**src/rtl/io_timer_responder_pkg.sv**
```systemverilog
// Shared constants for the io_timer_responder peripheral: register indices,
// CTRL/STATUS bit positions and the address window size.
package io_timer_responder_pkg;

  // Register indices, taken from address[4:2].
  localparam logic [2:0] REG_CTRL     = 3'd0;
  localparam logic [2:0] REG_PERIOD   = 3'd1;
  localparam logic [2:0] REG_COMPARE  = 3'd2;
  localparam logic [2:0] REG_COUNT    = 3'd3;
  localparam logic [2:0] REG_PIN      = 3'd4;
  localparam logic [2:0] REG_CAPTURE  = 3'd5;
  localparam logic [2:0] REG_STATUS   = 3'd6;
  localparam logic [2:0] REG_PRESCALE = 3'd7;

  // CTRL bit positions.
  localparam int unsigned CTRL_EN  = 0;
  localparam int unsigned CTRL_POL = 1;

  // STATUS bit positions.
  localparam int unsigned STAT_WRAP = 0;
  localparam int unsigned STAT_CAPT = 1;

  // Byte size of the register window.
  localparam int unsigned WINDOW_BYTES = 32;

endpackage

```
**src/rtl/io_timer_responder_pin_synchronizer.sv**
```systemverilog
// pin_synchronizer: two-flop synchronizer for a vector of asynchronous inputs.
// Ports:
//   clk     - destination clock
//   n_reset - asynchronous active-low reset, clears both stages
//   d       - asynchronous input vector
//   q       - synchronized output vector (second stage)
module pin_synchronizer #(
  parameter int unsigned Width = 32
) (
  input  logic             clk,
  input  logic             n_reset,
  input  logic [Width-1:0] d,
  output logic [Width-1:0] q
);

  logic [Width-1:0] stage1_q;
  logic [Width-1:0] stage2_q;

  always_ff @(posedge clk or negedge n_reset) begin
    if (!n_reset) begin
      stage1_q <= '0;
      stage2_q <= '0;
    end else begin
      stage1_q <= d;
      stage2_q <= stage1_q;
    end
  end

  assign q = stage2_q;

endmodule

```
**src/rtl/io_timer_responder.sv**
```systemverilog
// io_timer_responder: memory-mapped timer / output-compare peripheral with a
// synchronized input word and edge-triggered count capture.
// Ports:
//   clk, n_reset - clock and asynchronous active-low reset
//   address      - byte address; window selected by address[31:5]
//   data_in      - store data
//   mem_read     - load strobe (data_out is combinational)
//   mem_write    - store strobe (takes effect at posedge clk)
//   data_out     - read data, 0 when not reading this window
//   pin_data     - asynchronous external input word
//   oc           - registered output-compare pin
module io_timer_responder
  import io_timer_responder_pkg::*;
#(
  parameter logic [31:0] BASE_ADDR  = 32'h0000_0100,
  parameter int unsigned PRESCALE_W = 16
) (
  input  logic        clk,
  input  logic        n_reset,
  input  logic [31:0] address,
  input  logic [31:0] data_in,
  input  logic        mem_read,
  input  logic        mem_write,
  output logic [31:0] data_out,
  input  logic [31:0] pin_data,
  output logic        oc
);

  logic                  en_q, en_d, pol_q, pol_d;
  logic [31:0]           period_q, period_d, compare_q, compare_d;
  logic [31:0]           period_act_q, period_act_d, compare_act_q, compare_act_d;
  logic [31:0]           count_q, count_d, capture_q, capture_d;
  logic                  wrap_q, wrap_d, capt_q, capt_d;
  logic [PRESCALE_W-1:0] prescale_q, prescale_d, presc_cnt_q, presc_cnt_d;
  logic [31:0]           pin_s, pin_q;
  logic                  oc_q, oc_d;

  logic       sel;
  logic [2:0] idx;
  logic       wr_en;
  logic       tick;
  logic       wrap_evt;
  logic       pin_change;
  logic       unused_addr;

  assign sel         = (address[31:5] == BASE_ADDR[31:5]);
  assign idx         = address[4:2];
  assign wr_en       = mem_write & sel;
  assign unused_addr = ^address[1:0];

  assign tick       = en_q && (presc_cnt_q == prescale_q);
  assign wrap_evt   = tick && (count_q == period_act_q);
  assign pin_change = (pin_s != pin_q);

  pin_synchronizer #(
    .Width(32)
  ) u_pin_sync (
    .clk    (clk),
    .n_reset(n_reset),
    .d      (pin_data),
    .q      (pin_s)
  );

  always_comb begin
    en_d          = en_q;
    pol_d         = pol_q;
    period_d      = period_q;
    compare_d     = compare_q;
    period_act_d  = period_act_q;
    compare_act_d = compare_act_q;
    count_d       = count_q;
    capture_d     = capture_q;
    prescale_d    = prescale_q;
    presc_cnt_d   = presc_cnt_q;

    if (wr_en) begin
      unique case (idx)
        REG_CTRL: begin
          en_d  = data_in[CTRL_EN];
          pol_d = data_in[CTRL_POL];
        end
        REG_PERIOD:   period_d   = data_in;
        REG_COMPARE:  compare_d  = data_in;
        REG_PRESCALE: prescale_d = data_in[PRESCALE_W-1:0];
        default: ;
      endcase
    end

    // Prescaler zeroes while disabled and as soon as a CTRL write clears EN.
    if (!en_q || (wr_en && (idx == REG_CTRL) && !data_in[CTRL_EN])) begin
      presc_cnt_d = '0;
    end else if (tick) begin
      presc_cnt_d = '0;
    end else begin
      presc_cnt_d = presc_cnt_q + 1'b1;
    end

    // Active copies track the shadows while stopped, else reload at a wrap.
    if (!en_q) begin
      period_act_d  = period_d;
      compare_act_d = compare_d;
    end else if (wrap_evt) begin
      period_act_d  = period_q;
      compare_act_d = compare_q;
    end

    // A COUNT store overrides the tick update in the same cycle.
    if (wr_en && (idx == REG_COUNT)) begin
      count_d = data_in;
    end else if (tick) begin
      count_d = wrap_evt ? 32'd0 : count_q + 32'd1;
    end

    if (pin_change) begin
      capture_d = count_q;
    end

    // Sticky flags: a set in the same cycle as a write-1-to-clear wins.
    wrap_d = wrap_evt |
             (wrap_q & ~(wr_en && (idx == REG_STATUS) && data_in[STAT_WRAP]));
    capt_d = pin_change |
             (capt_q & ~(wr_en && (idx == REG_STATUS) && data_in[STAT_CAPT]));

    oc_d = en_q ? ((count_q < compare_act_q) ^ pol_q) : pol_q;
  end

  always_ff @(posedge clk or negedge n_reset) begin
    if (!n_reset) begin
      en_q          <= 1'b0;
      pol_q         <= 1'b0;
      period_q      <= '0;
      compare_q     <= '0;
      period_act_q  <= '0;
      compare_act_q <= '0;
      count_q       <= '0;
      capture_q     <= '0;
      wrap_q        <= 1'b0;
      capt_q        <= 1'b0;
      prescale_q    <= '0;
      presc_cnt_q   <= '0;
      pin_q         <= '0;
      oc_q          <= 1'b0;
    end else begin
      en_q          <= en_d;
      pol_q         <= pol_d;
      period_q      <= period_d;
      compare_q     <= compare_d;
      period_act_q  <= period_act_d;
      compare_act_q <= compare_act_d;
      count_q       <= count_d;
      capture_q     <= capture_d;
      wrap_q        <= wrap_d;
      capt_q        <= capt_d;
      prescale_q    <= prescale_d;
      presc_cnt_q   <= presc_cnt_d;
      pin_q         <= pin_s;
      oc_q          <= oc_d;
    end
  end

  assign oc = oc_q;

  always_comb begin
    data_out = '0;
    if (mem_read && sel) begin
      unique case (idx)
        REG_CTRL: begin
          data_out[CTRL_EN]  = en_q;
          data_out[CTRL_POL] = pol_q;
        end
        REG_PERIOD:   data_out = period_q;
        REG_COMPARE:  data_out = compare_q;
        REG_COUNT:    data_out = count_q;
        REG_PIN:      data_out = pin_s;
        REG_CAPTURE:  data_out = capture_q;
        REG_STATUS: begin
          data_out[STAT_WRAP] = wrap_q;
          data_out[STAT_CAPT] = capt_q;
        end
        REG_PRESCALE: data_out[PRESCALE_W-1:0] = prescale_q;
        default: ;
      endcase
    end
  end

endmodule

```
**config.mk**
```make
export PLATFORM = ihp-sg13g2
export DESIGN_NAME = io_timer_responder
export DESIGN_NICKNAME = d
export VERILOG_FILES = /design/src/rtl/io_timer_responder_pkg.sv /design/src/rtl/io_timer_responder_pin_synchronizer.sv /design/src/rtl/io_timer_responder.sv
export SDC_FILE = /design/constraint.sdc
export NUM_CORES = 1
export LEC_CHECK = 0
export ABC_AREA = 1
export BUFFER_PORTS_ARGS = -buffer_cell sg13g2_buf_4
export CAP_MARGIN = 0
export CORE_MARGIN = 22
export CORE_UTILIZATION = 45
export CTS_CLUSTER_DIAMETER = 60
export DETAILED_ROUTE_END_ITERATION = 8
export GPL_ROUTABILITY_DRIVEN = 0
export GPL_TIMING_DRIVEN = 1
export SLEW_MARGIN = 10
export SYNTH_ARGS = -nofsm -noshare
export SYNTH_HDL_FRONTEND = slang
export SYNTH_HIERARCHICAL = 1
export SYNTH_SLANG_ARGS = --single-unit
```
**constraint.sdc**
```tcl
create_clock -name clk -period 2.42 [get_ports clk]
set_input_delay 0.121 -clock clk [delete_from_list [all_inputs] [get_ports clk]]
set_output_delay 0.121 -clock clk [all_outputs]
set_load 0.02 [all_outputs]
```
# After elaboration in Yosys (flattened, before gate mapping)
# Cells that the tools add are included.
# W data, S select, Z words.
[op_classes] bitwise=8 eq_ne=12 mux=18 magnitude_cmp=1 n_addsub=2 n_reduce_logical=16
[op_table] cell="$mux W32" count=12
[op_table] cell="$pmux W14 S6" count=1
[op_table] cell="$pmux W16 S5" count=1
[op_table] cell="$add A32 B1 Y32 const B" count=1
[op_table] cell="$eq A32 B32 Y1" count=1
[op_table] cell="$lt A32 B32 Y1" count=1
[op_table] cell="$mux W16" count=2
[op_table] cell="$ne A32 B32 Y1" count=1
[op_table] cell="$eq A27 B4 Y1 const B" count=1
[op_table] cell="$add A16 B1 Y16 const B" count=1
[op_table] cell="$eq A16 B16 Y1" count=1
[op_table] cell="$pmux W2 S8" count=1
[op_table] cell="$eq A3 B3 Y1 const B" count=4
[op_table] cell="$logic_and A1 B1 Y1" count=9
[op_table] cell="$eq A3 B2 Y1 const B" count=2
[op_table] cell="$reduce_and A2 Y1" count=2
[op_table] cell="$and A1 B1 Y1" count=3
[op_table] cell="$eq A3 B1 Y1 const B" count=1
[op_table] cell="$logic_not A3 Y1" count=1
[op_table] cell="$logic_not A1 Y1" count=2
[op_table] cell="$ne A2 B1 Y1 const B" count=1
[op_table] cell="$not A1 Y1" count=2
[op_table] cell="$or A1 B1 Y1" count=2
[op_table] cell="$reduce_bool A2 Y1" count=1
[op_table] cell="3 further kinds" count=3
[totals] in_bits=100 wordCells=73 regBits=325 output_inout_bits=33

# Depth between registers and ports, before layout
# Gate-level depths: netlist of run 1.
[logic_depth] depth_word=7 mapped_depth=20 depth_no_buf=19

# Cells and area by module
# The synthesis of run 1 kept the hierarchy.
[modules_own_cells] mod="io_timer_responder" seq_area_each_um2=12786.1 cells_each=1636 area_per_inst_um2=24924.8 n_inst=1
[modules_own_cells] mod="pin_synchronizer" seq_area_each_um2=3135.3 cells_each=64 area_per_inst_um2=3135.3 n_inst=1

# Least setup slack after synthesis of run 1
# OpenSTA, ideal clock, no wires.
[synth_timing] kind="register to register" start="reg count_q[0]" end="reg count_q[31]" slack_ns=0.399 synth_period_minus_slack_ns=2.021 path_stages_with_launch=16 setup_ns=0.119 t_arrival_ns=1.903 cell_sequence="dfrbpq_1 > buf_8 > nand2_2 > nor3_2 > nand4_1 > nor3_2 > nand4_1 > nor3_2 > nand4_1 > nor3_2 > nand4_1 > nor3_2 > nand2_2 > nand2_1 > nand3_1 > nand2_1"
[synth_via] elab_chain_len=5 elab_cells_between_ends=6
[synth_rtl] item="start: declaration" line_no="io_timer_responder.sv:32" rtl="logic [31:0] count_q, count_d, capture_q, capture_d;"
[synth_rtl] item="start signal: assignment" line_no="io_timer_responder.sv:150" rtl="count_q <= count_d;"
[synth_rtl] item="branches (longest 2 deep; another with $add A32 B1 Y32)"
[synth_rtl] item="$mux W32 (*)" line_no="io_timer_responder.sv:111" rtl="count_d = wrap_evt ? 32'd0 : count_q + 32'd1;"
[synth_rtl] item="$mux W32 (*)" line_no="io_timer_responder.sv:110" rtl="end else if (tick) begin"
[synth_rtl] item="$mux W32 (*)" line_no="io_timer_responder.sv:108" rtl="if (wr_en && (idx == REG_COUNT)) begin"
# Every way passes the cells marked *. The select of a mux whose other input is x is not followed.
# A chain may end at the register's enable or synchronous reset.

# Worst setup path in the final report of run 1
[layout_timing] start="reg count_q[1]" end="reg count_q[31]"
# The elaborated chain is that of the path after synthesis.

==> metrics, run 1 <==
CP bufs+invs 1; part of the cycle the worst path needs 0.949; post-synth top area cell dfrbpq_1; DRT Wirelength 68,900 um; Max Cap Viol 0; Worst Tran Pin Value 545 ps; clk_skew 15.1 ps; post-place setup slack 206 ps; Via Count 13,700; VDD IR max 14.6 mV; design area 34,100 um^2; Die ar. 86,300 um^2; die height 294 um; P_leak 1.94 uW; total CTS buffers 53; Residual DRC 0; Initial Util 0.458; share of layout cells above drive strength 1 0.114; RSZ-0062 raised after global routing true; Worst Path Max Fanout 4; routed vias/inst 6.69; endpoints failing hold 0; Syn Inst Count 1,700; minimum clock period 2300 ps; CTS tree done; Root Buffer buf_8; largest net degree at the start of global routing 9; vias in the first global route 13,600; post-layout util 0.556; CTS max path bufs 3; initial antenna violation count 0; Synth top area share 0.567; CP Launch Type flip-flop; Peak Freq 435 MHz; relative max-transition margin 0.783; well tap count 0; # H-tree levels 3; Cell Area, Placed 30,700 um^2; Worst Hold Slack 35.5 ps; status completed; CP dominant cell by count nor3_2; WS Path Type flip-flop to flip-flop; critical path's slowest cell nor3_2; register area share after synthesis 0.567; GRT overflow 0; total power 12,500 uW; flops & latches, synth 325; Slew Viols, Final 0; hold crit path type primary input to flip-flop; Yosys Warn Count 4; drt wl/cell 33.6 um; layout overhead on the synthesized area 21.6%; Avg Cell Area, Syn 16.5 um^2; Setup crit end kind flip-flop; power density over the cells 365 nW/um^2; CORE AREA 61,300 um^2; top-count cell post-synth dfrbpq_1; fin nets 2,137; Port Buffers 130; post-synth cell types 31; I/O pin count 133; Core Rows 65; first-pass GRT wire length 102,000 um; clock transition at the registers of the reported paths 30 ps; # diodes 0; syn nets 1,800; max-fanout violation count 0; DR pass1 iterations 5; die extent in x 294 um; Final Setup Violations 0; top cells by area, synth dfrbpq_1 (57%), nand2_1 (7.4%), a22oi_1 (5.1%); final worst setup slack 123 ps; Top delay family on crit path simple AND/OR/NAND/NOR gates; CP peak stage delay 240 ps; All-Layer GR Usage 0.104; Clock Latency Late Sink 330 ps; ys flop type dfrbpq_1; synth cell count leaders dfrbpq_1 (325), nand2_1 (285), nand3_1 (152); CP cell instances nand2_2 > nor3_2 > nand4_1 > nor3_2 > nand4_1 > nor3_2 > nand4_1 > buf_2 > nor3_2 > nand4_1 > nor3_2 > nand2_2 > nand2_2 > nand3_1 > nand2_1; Detail Route Antenna Nets 0; Mapped Area 28,100 um^2; hpwl dp 54,800 um; worst path arrival time 2500 ps; worst path required time 2620 ps; CTS Sinks 325; initial DRC count 888
==> tightest hold or removal path: cells and delay by family <==
family	cells	cell delay (ps)
AOI/OAI and AO/OA	1	80
buffers and inverters	1	60
and+or+nand+nor	1	60
==> worst paths after layout <==
kind,startpoint,end,slack (ps),cells after the start
max,count_q[1],count_q[31],120,15
min,data_in[21],count_q[21],40,3
max reg2reg,count_q[1],count_q[31],120,15
min reg2reg,u_pin_sync/stage1_q[5],u_pin_sync/q[5],190,0
max in group asynchronous,n_reset,compare_act_q[5],1180,6
min in group asynchronous,n_reset,u_pin_sync/stage1_q[17],390,2
==> layout make-up <==
class	instances	area [um^2]
multi-input cells	1121	10500
clock inverters	7	41.7
inverters	150	824
flip-flops and latches	325	15900
clock buffers	62	2530
repair buffers	386	4270
fillers	3242	27200
==> cell usage in the layout, fill, tap and decap left out <==
master,n
buf_4,135
inv_1,153
dfrbpq_2,3
nor2_1,127
a21oi_2,1
and4_1,4
nor2b_1,19
nand2b_2,1
nor4_1,21
a21o_1,5
nand2_2,4
a221oi_1,14
nand2b_1,10
mux2_1,20
buf_16,49
dfrbpq_1,322
nand2_1,284
nor2b_2,1
nor3_1,30
a21oi_1,68
inv_2,3
and2_1,10
o21ai_1,106
nor3_2,6
a22oi_1,133
nand3b_1,6
nand4_1,24
buf_2,15
buf_8,14
dlygate4sd3_1,49
or4_1,2
nand3_1,152
xnor2_1,57
inv_4,1
and3_1,2
xor2_1,14
buf_1,186
==> through the flow <==
step | cells | TNS (ps)
floorplan | 1700 | 0
global placement | 1922 | 0
detailed placement | 1922 | 0
CTS | 2036 | 0
global route | 2051 | -156
finish | 2051 | 0
==> logic make-up after synthesis <==
family,count (synthesis),synth area share
compound gates,327,0.118
flops,325,0.567
xor+xnor,71,0.0367
simple gates,703,0.208
mux,20,0.0129
buf+inv,254,0.0576
==> per-layer routing <==
layer / vias to the layer above / wire (um) / part of all wire / track usage
Metal3: 532 / 32600 / 0.47 / 0.176
Metal4: 17 / 3570 / 0.052 / 0.00297
Metal1: 6746 / - / - / -
Metal5: - / 107 / 0.0016 / 0
Metal2: 6424 / 32600 / 0.47 / 0.242
==> flip-flops by register name, summed over array words and instances, names as in the netlist <==
name	cells
prescale_q	16
u_pin_sync/q	32
period_act_q	32
count_q	32
capture_q	32
pin_q	32
pol_q	1
presc_cnt_q	16
wrap_q	1
compare_act_q	32
period_q	32
oc	1
compare_q	32
u_pin_sync/stage1_q	32
en_q	1
capt_q	1
==> what timing repair did <==
item / 4_1_cts / 5_1_grt
resized for setup: 0 / 6
endpoints found under the setup margin: 0 / 4
hold buffers: 45 / 4
setup buffers: 0 / 11
endpoints found under the hold margin: 50 / 5
==> power by group <==
group,internal (uW),switching [uW]
clock network,3330,1650
logic,170,186
registers,7100,36.3
total,10600,1870
No activity file was read; power rests on OpenSTA's default activity.
==> inputs of run 2 (changes only) <==
- CELL_PAD_IN_SITES_DETAIL_PLACEMENT: unset -> 1
- CELL_PAD_IN_SITES_GLOBAL_PLACEMENT: unset -> 1
- PLACE_DENSITY_LB_ADDON: unset -> 0.1
- SETUP_SLACK_MARGIN: unset -> 0.1
==> metrics, run 2 (synthesis results as in run 1) <==
total CTS buffers 55 (+3.8%); die height 294 um (unchanged); Worst Path Max Fanout 4 (unchanged); total power 12,600 uW (+1.1%); Residual DRC 0 (unchanged); CP Launch Type flip-flop; fillers 3,896 (+20%); Port Buffers 130 (unchanged); All-Layer GR Usage 0.116 (+0.0127); # H-tree levels 3 (unchanged); fin nets 2,145 (+0.37%); CP peak stage delay 220 ps (-20 ps); RSZ-0062 raised after global routing true; Via Count 13,700 (-0.45%); Detail Route Antenna Nets 0 (unchanged); Die ar. 86,300 um^2 (unchanged); Final Setup Violations 0 (unchanged); CTS max path bufs 3 (unchanged); die extent in x 294 um (unchanged); Clock Latency Late Sink 320 ps (about the same); worst path arrival time 2550 ps (+50 ps); layout overhead on the synthesized area 21.9%; share of layout cells above drive strength 1 0.119 (+0.00498); CORE AREA 61,300 um^2 (unchanged); status completed; Slew Viols, Final 0 (unchanged); critical path's slowest cell nand4_1; power density over the cells 369 nW/um^2 (+0.87%); VDD IR max 7.19 mV (-51%); DR pass1 iterations 7 (+2); max-fanout violation count 0 (unchanged); minimum clock period 2350 ps (+56.4 ps); Root Buffer buf_8; part of the cycle the worst path needs 0.973 (+0.0233); Setup crit end kind flip-flop; WS Path Type flip-flop to flip-flop; # diodes 0 (unchanged); drt wl/cell 37.3 um (+11%); first-pass GRT wire length 113,000 um (+12%); I/O pin count 133 (unchanged); CP bufs+invs 2 (+1); endpoints failing hold 0 (unchanged); routed vias/inst 6.61 (-1.2%); most common cell after layout, fill and taps aside dfrbpq_1; Peak Freq 425 MHz (-2.4%); largest net degree at the start of global routing 9 (unchanged); Top delay family on crit path simple AND/OR/NAND/NOR gates; relative max-transition margin 0.815 (+0.0326); CP cell instances nand2_2 > nor3_2 > nand4_1 > nor3_2 > nand4_1 > nor3_2 > nand4_1 > nor3_2 > nand3_1 > nor3_2 > buf_2 > buf_1 > nand3_1 > nand3_1 > a21oi_1; Worst Tran Pin Value 463 ps (-81.8 ps); hold crit path type primary input to flip-flop; CTS tree done; Core Rows 65 (unchanged); CTS Sinks 325 (unchanged); worst path required time 2610 ps (about the same); initial DRC count 695 (-22%); GRT overflow 0 (unchanged); initial antenna violation count 0 (unchanged); vias in the first global route 14,600 (+7.6%); Worst Hold Slack 28.3 ps (-7.26 ps); Initial Util 0.458 (unchanged); commonest non-fill, non-tap cells in the layout dfrbpq_1 (322), nand2_1 (285), buf_1 (193); setup TNS 0 ps (unchanged); clock transition at the registers of the reported paths 30 ps (about the same); Max Cap Viol 0 (unchanged); hpwl dp 60,700 um (+11%); well tap count 0 (unchanged); CP dominant cell by count nor3_2; clk_skew 11.5 ps (-3.67 ps); DRT Wirelength 77,100 um (+12%); P_leak 1.74 uW (-10%)
-- run 2: repair_timing --
action                     4_1_cts  5_1_grt
setup endpoints to repair        4       11
setup buffers                    2       14
pin swaps                        1       13
hold endpoints to repair        47        6
hold buffers                    42        4
gates resized for setup          0        8
-- run 2: power breakdown --
part,switching (uW),internal [uW],total (uW)
registers,35.7,7100,7140
clock network,1740,3370,5110
logic,198,167,365
total,1970,10600,12600
-- run 2: final timing paths --
path	slack (ps)	startpoint	to	cells after the start
worst max-delay path	70	count_q[1]	count_q[27]	15
worst min-delay path	30	data_in[29]	period_q[29]	3
worst max register to register	70	count_q[1]	count_q[27]	15
worst min register to register	190	u_pin_sync/stage1_q[23]	u_pin_sync/q[23]	0
max in group asynchronous	1500	n_reset	pin_q[15]	5
min in group asynchronous	180	n_reset	u_pin_sync/q[17]	2
-- run 2: through the flow --
stage / cell area [um^2] / setup slack [ps] / utilization / std cells
floorplan: 28100 / 399 / - / 1700
global placement: 30700 / 226 / 0.500 / 1926
detailed placement: 30700 / 93.7 / 0.500 / 1926
CTS: 34000 / 139 / 0.555 / 2048
global route: 34200 / -28.2 / 0.558 / 2066
finish: 34200 / 66.1 / 0.558 / 2066
-- run 2: area by class of cell --
cell class	instances	area, um^2	share of cell area
Timing Repair Buffer	392	4280	0.125
Clock buffer	64	2550	0.0747
Sequential cell	325	15900	0.465
Multi-Input combinational cell	1121	10500	0.308
Clock inverter	14	90.7	0.00265
Inverter	150	824	0.0241
-- run 2: worst reg2reg max path: stages (launching register included) --
cell,delay [ps]
dfrbpq_2,200
nand2_2,90
nor3_2,140
nand4_1,220
nor3_2,160
nand4_1,180
nor3_2,190
nand4_1,190
nor3_2,180
nand3_1,150
nor3_2,140
buf_2,120
buf_1,70
nand3_1,70
nand3_1,50
a21oi_1,70
-- run 2: per-layer routing --
metal   wire length (um)  track usage  vias to the layer above  share of wire
Metal1                 -            -                     6769              -
Metal2             37800        0.269                     6583           0.49
Metal3             36400        0.198                      301           0.47
Metal4              2750      0.00569                        4          0.036
Metal5                41            0                        -        0.00053
==> inputs of run 3 (changes only) <==
- ABC_AREA: 1 -> 0
==> metrics, run 3 <==
# diodes 0 (unchanged); top cells by area, synth dfrbpq_1 (56%), a22oi_1 (5.6%), nand2_1 (4.9%); Residual DRC 0 (unchanged); CTS Sinks 325 (unchanged); Worst Path Max Fanout 8 (+4); CP Launch Type flip-flop; clock transition at the registers of the reported paths 30 ps (about the same); register area share after synthesis 0.556 (-0.0110); Root Buffer buf_8; sw frac 0.155 (-0.00101); Core Rows 66 (+1.5%); Slew Viols, Final 0 (unchanged); post-synth cell types 34 (+9.7%); ys flop type dfrbpq_1; Avg Cell Area, Syn 19.3 um^2 (+17%); VDD IR max 10.3 mV (+43%); die height 296 um (+0.83%); commonest non-fill, non-tap cells in the layout dfrbpq_1 (325), nand2_1 (192), buf_1 (162); switching power 1950 uW (-0.87%); vias in the first global route 13,200 (-9.6%); syn nets 1,583 (-12%); fillers 3,818 (-2.0%); part of the power in the clock network 0.395 (-0.010); worst path arrival time 2230 ps (-320 ps); die extent in x 296 um (+0.83%); setup TNS 0 ps (unchanged); most common cell after layout, fill and taps aside dfrbpq_1; CTS max path bufs 3 (unchanged); hold worst-path end wrap_q; top-count cell post-synth dfrbpq_1; Max Cap Viol 0 (unchanged); Hold Crit Depth 4 (+1); capturing point of the worst reg2reg path compare_act_q[24]; Clock Latency Late Sink 330 ps (about the same); initial antenna violation count 0 (unchanged); P_leak 1.91 uW (+9.7%); Initial Util 0.455 (-0.00242); DRT Wirelength 70,700 um (-8.3%); synth cell count leaders dfrbpq_1 (325), nand2_1 (192), a22oi_1 (149); max-fanout violation count 0 (unchanged); total power 12,600 uW (-0.22%); reg2reg start period_act_q[15]; power density over the cells 370 nW/um^2 (+0.35%); worst path required time 2630 ps (+20 ps); clk_skew 10.9 ps (-0.565 ps); Worst Tran Pin Value 483 ps (+20.2 ps); Syn Inst Count 1,483 (-13%); hpwl dp 54,600 um (-10%); Detail Route Antenna Nets 0 (unchanged); drt wl/cell 39.0 um (+4.6%); layout overhead on the synthesized area 18.9%; well tap count 0 (unchanged); initial DRC count 673 (-3.2%); # resized after CTS 0 (unchanged); total CTS buffers 53 (-3.6%); CORE AREA 62,900 um^2 (+2.5%); Seq pwr share 0.571 (+0.005); relative max-transition margin 0.807 (-0.00804); RSZ-0062 raised after global routing false; Synth top area share 0.556 (-0.0110); GRT overflow 0 (unchanged); # H-tree levels 3 (unchanged); routed vias/inst 6.73 (+1.9%); share of layout cells above drive strength 1 0.163 (+0.0443); minimum clock period 2010 ps (-339 ps); status completed; post-synth top area cell dfrbpq_1; flops & latches, synth 325 (unchanged); Seq. cell area 15,900 um^2 (about the same); Die ar. 87,700 um^2 (+1.7%); All-Layer GR Usage 0.104 (-0.0120); Setup crit end kind flip-flop; DR pass1 iterations 5 (-2); internal power 10,600 uW (-0.11%); hold crit path type primary input to flip-flop; Final Setup Violations 0 (unchanged); Port Buffers 130 (unchanged); hold path startpoint address[4]; I/O pin count 133 (unchanged); Yosys Warn Count 4 (unchanged); cells on worst reg2reg path 9 (-6); fin nets 1,896 (-12%); Multi-input gate area 10,900 um^2 (+3.8%); WS Path Type flip-flop to flip-flop; largest net degree at the start of global routing 9 (unchanged); Via Count 12,200 (-11%); Mapped Area 28,600 um^2 (+2.0%); endpoints failing hold 0 (unchanged); Comb pwr share 0.034 (+0.005); Peak Freq 496 MHz (+17%); first-pass GRT wire length 104,000 um (-7.8%); CTS tree done; r2r setup slk 410 ps (+340 ps); part of the cycle the worst path needs 0.833 (-0.140)
==> run 3: cell types whose count changed after synthesis, moves of 26 or more <==
cell and change:
nand3_1 -109, nor2b_1 +27, inv_1 -116, mux2_2 +64
buf_2 +35, buf_1 -50, nor2_1 -78, o21ai_1 -33
mux2_1 +28, buf_8 +26, xor2_1 +33, nand2_1 -93
==> run 3: how the worst max path moves through the flow <==
stage                                 from  slack [ps]  cells after the start           endpoint
after global placement         address[12]         390                      9  compare_act_q[10]
after floorplan                 count_q[9]         930                     11        count_q[29]
after CTS                 period_act_q[15]         400                      9  compare_act_q[24]
after detailed placement       address[12]         390                      9  compare_act_q[24]
final                     period_act_q[15]         410                      9  compare_act_q[24]
after global routing           count_q[26]         200                      9   period_act_q[30]
==> run 3: through the flow <==
step | hold WS [ps] | cell area [um^2] | util | cells | setup slack, ps
detailed placement | 185 | 30400 | 0.484 | 1676 | 386
global route | 109 | 34000 | 0.541 | 1811 | 200
CTS | 105 | 34000 | 0.541 | 1811 | 399
finish | 128 | 34000 | 0.541 | 1811 | 405
floorplan | 153 | 28600 | - | 1483 | 928
global placement | 184 | 30400 | 0.484 | 1676 | 394
==> run 3: worst max-delay path: stages (launching register included) <==
cell and delay (ps):
dfrbpq_1 200, xnor2_1 200, nand4_1 170, buf_1 130, nor4_1 280, and4_1 290, buf_2 200, buf_1 230
a22oi_1 140, nand2_1 50
==> run 3: cells by family (layout without fill, tap and decap cells) <==
logic type      after synthesis  after routing  share of synthesized area
simple gates                482            482                      0.146
xor+xnor                    111            111                     0.0563
flops                       325            325                      0.556
compound gates              290            290                      0.105
mux                         112            112                     0.0751
buf+inv                     163            491                     0.0613
==> run 3: metal layers <==
metal | global-route usage | share of wire | vias to the layer above | wire [um]
Metal5 | 0 | 0.00058 | - | 41
Metal4 | 0.000682 | 0.015 | 4 | 1070
Metal3 | 0.181 | 0.48 | 174 | 34200
Metal2 | 0.241 | 0.50 | 5901 | 35300
Metal1 | - | - | 6115 | -
==> run 3: power groups by stage <==
stage	combinational, uW	sequential, uW	clock, uW
2_1_floorplan	109	7230	0
3_3_place_gp	349	7240	0
3_5_place_dp	354	7240	0
4_1_cts	422	7190	4990
5_1_grt	457	7190	5170
6_report	424	7190	4970
==> run 3: layout make-up <==
cell class,count,share of cell area
multi-input cells,995,0.322
repair buffers,387,0.130
flip-flops and latches,325,0.468
clock inverters,10,0.00192
clock buffers,60,0.0730
inverters,34,0.00549
==> run 3: timing repair <==
item,CTS,global route
hold endpoints to repair,82,0
setup buffers,0,0
hold buffers,65,0
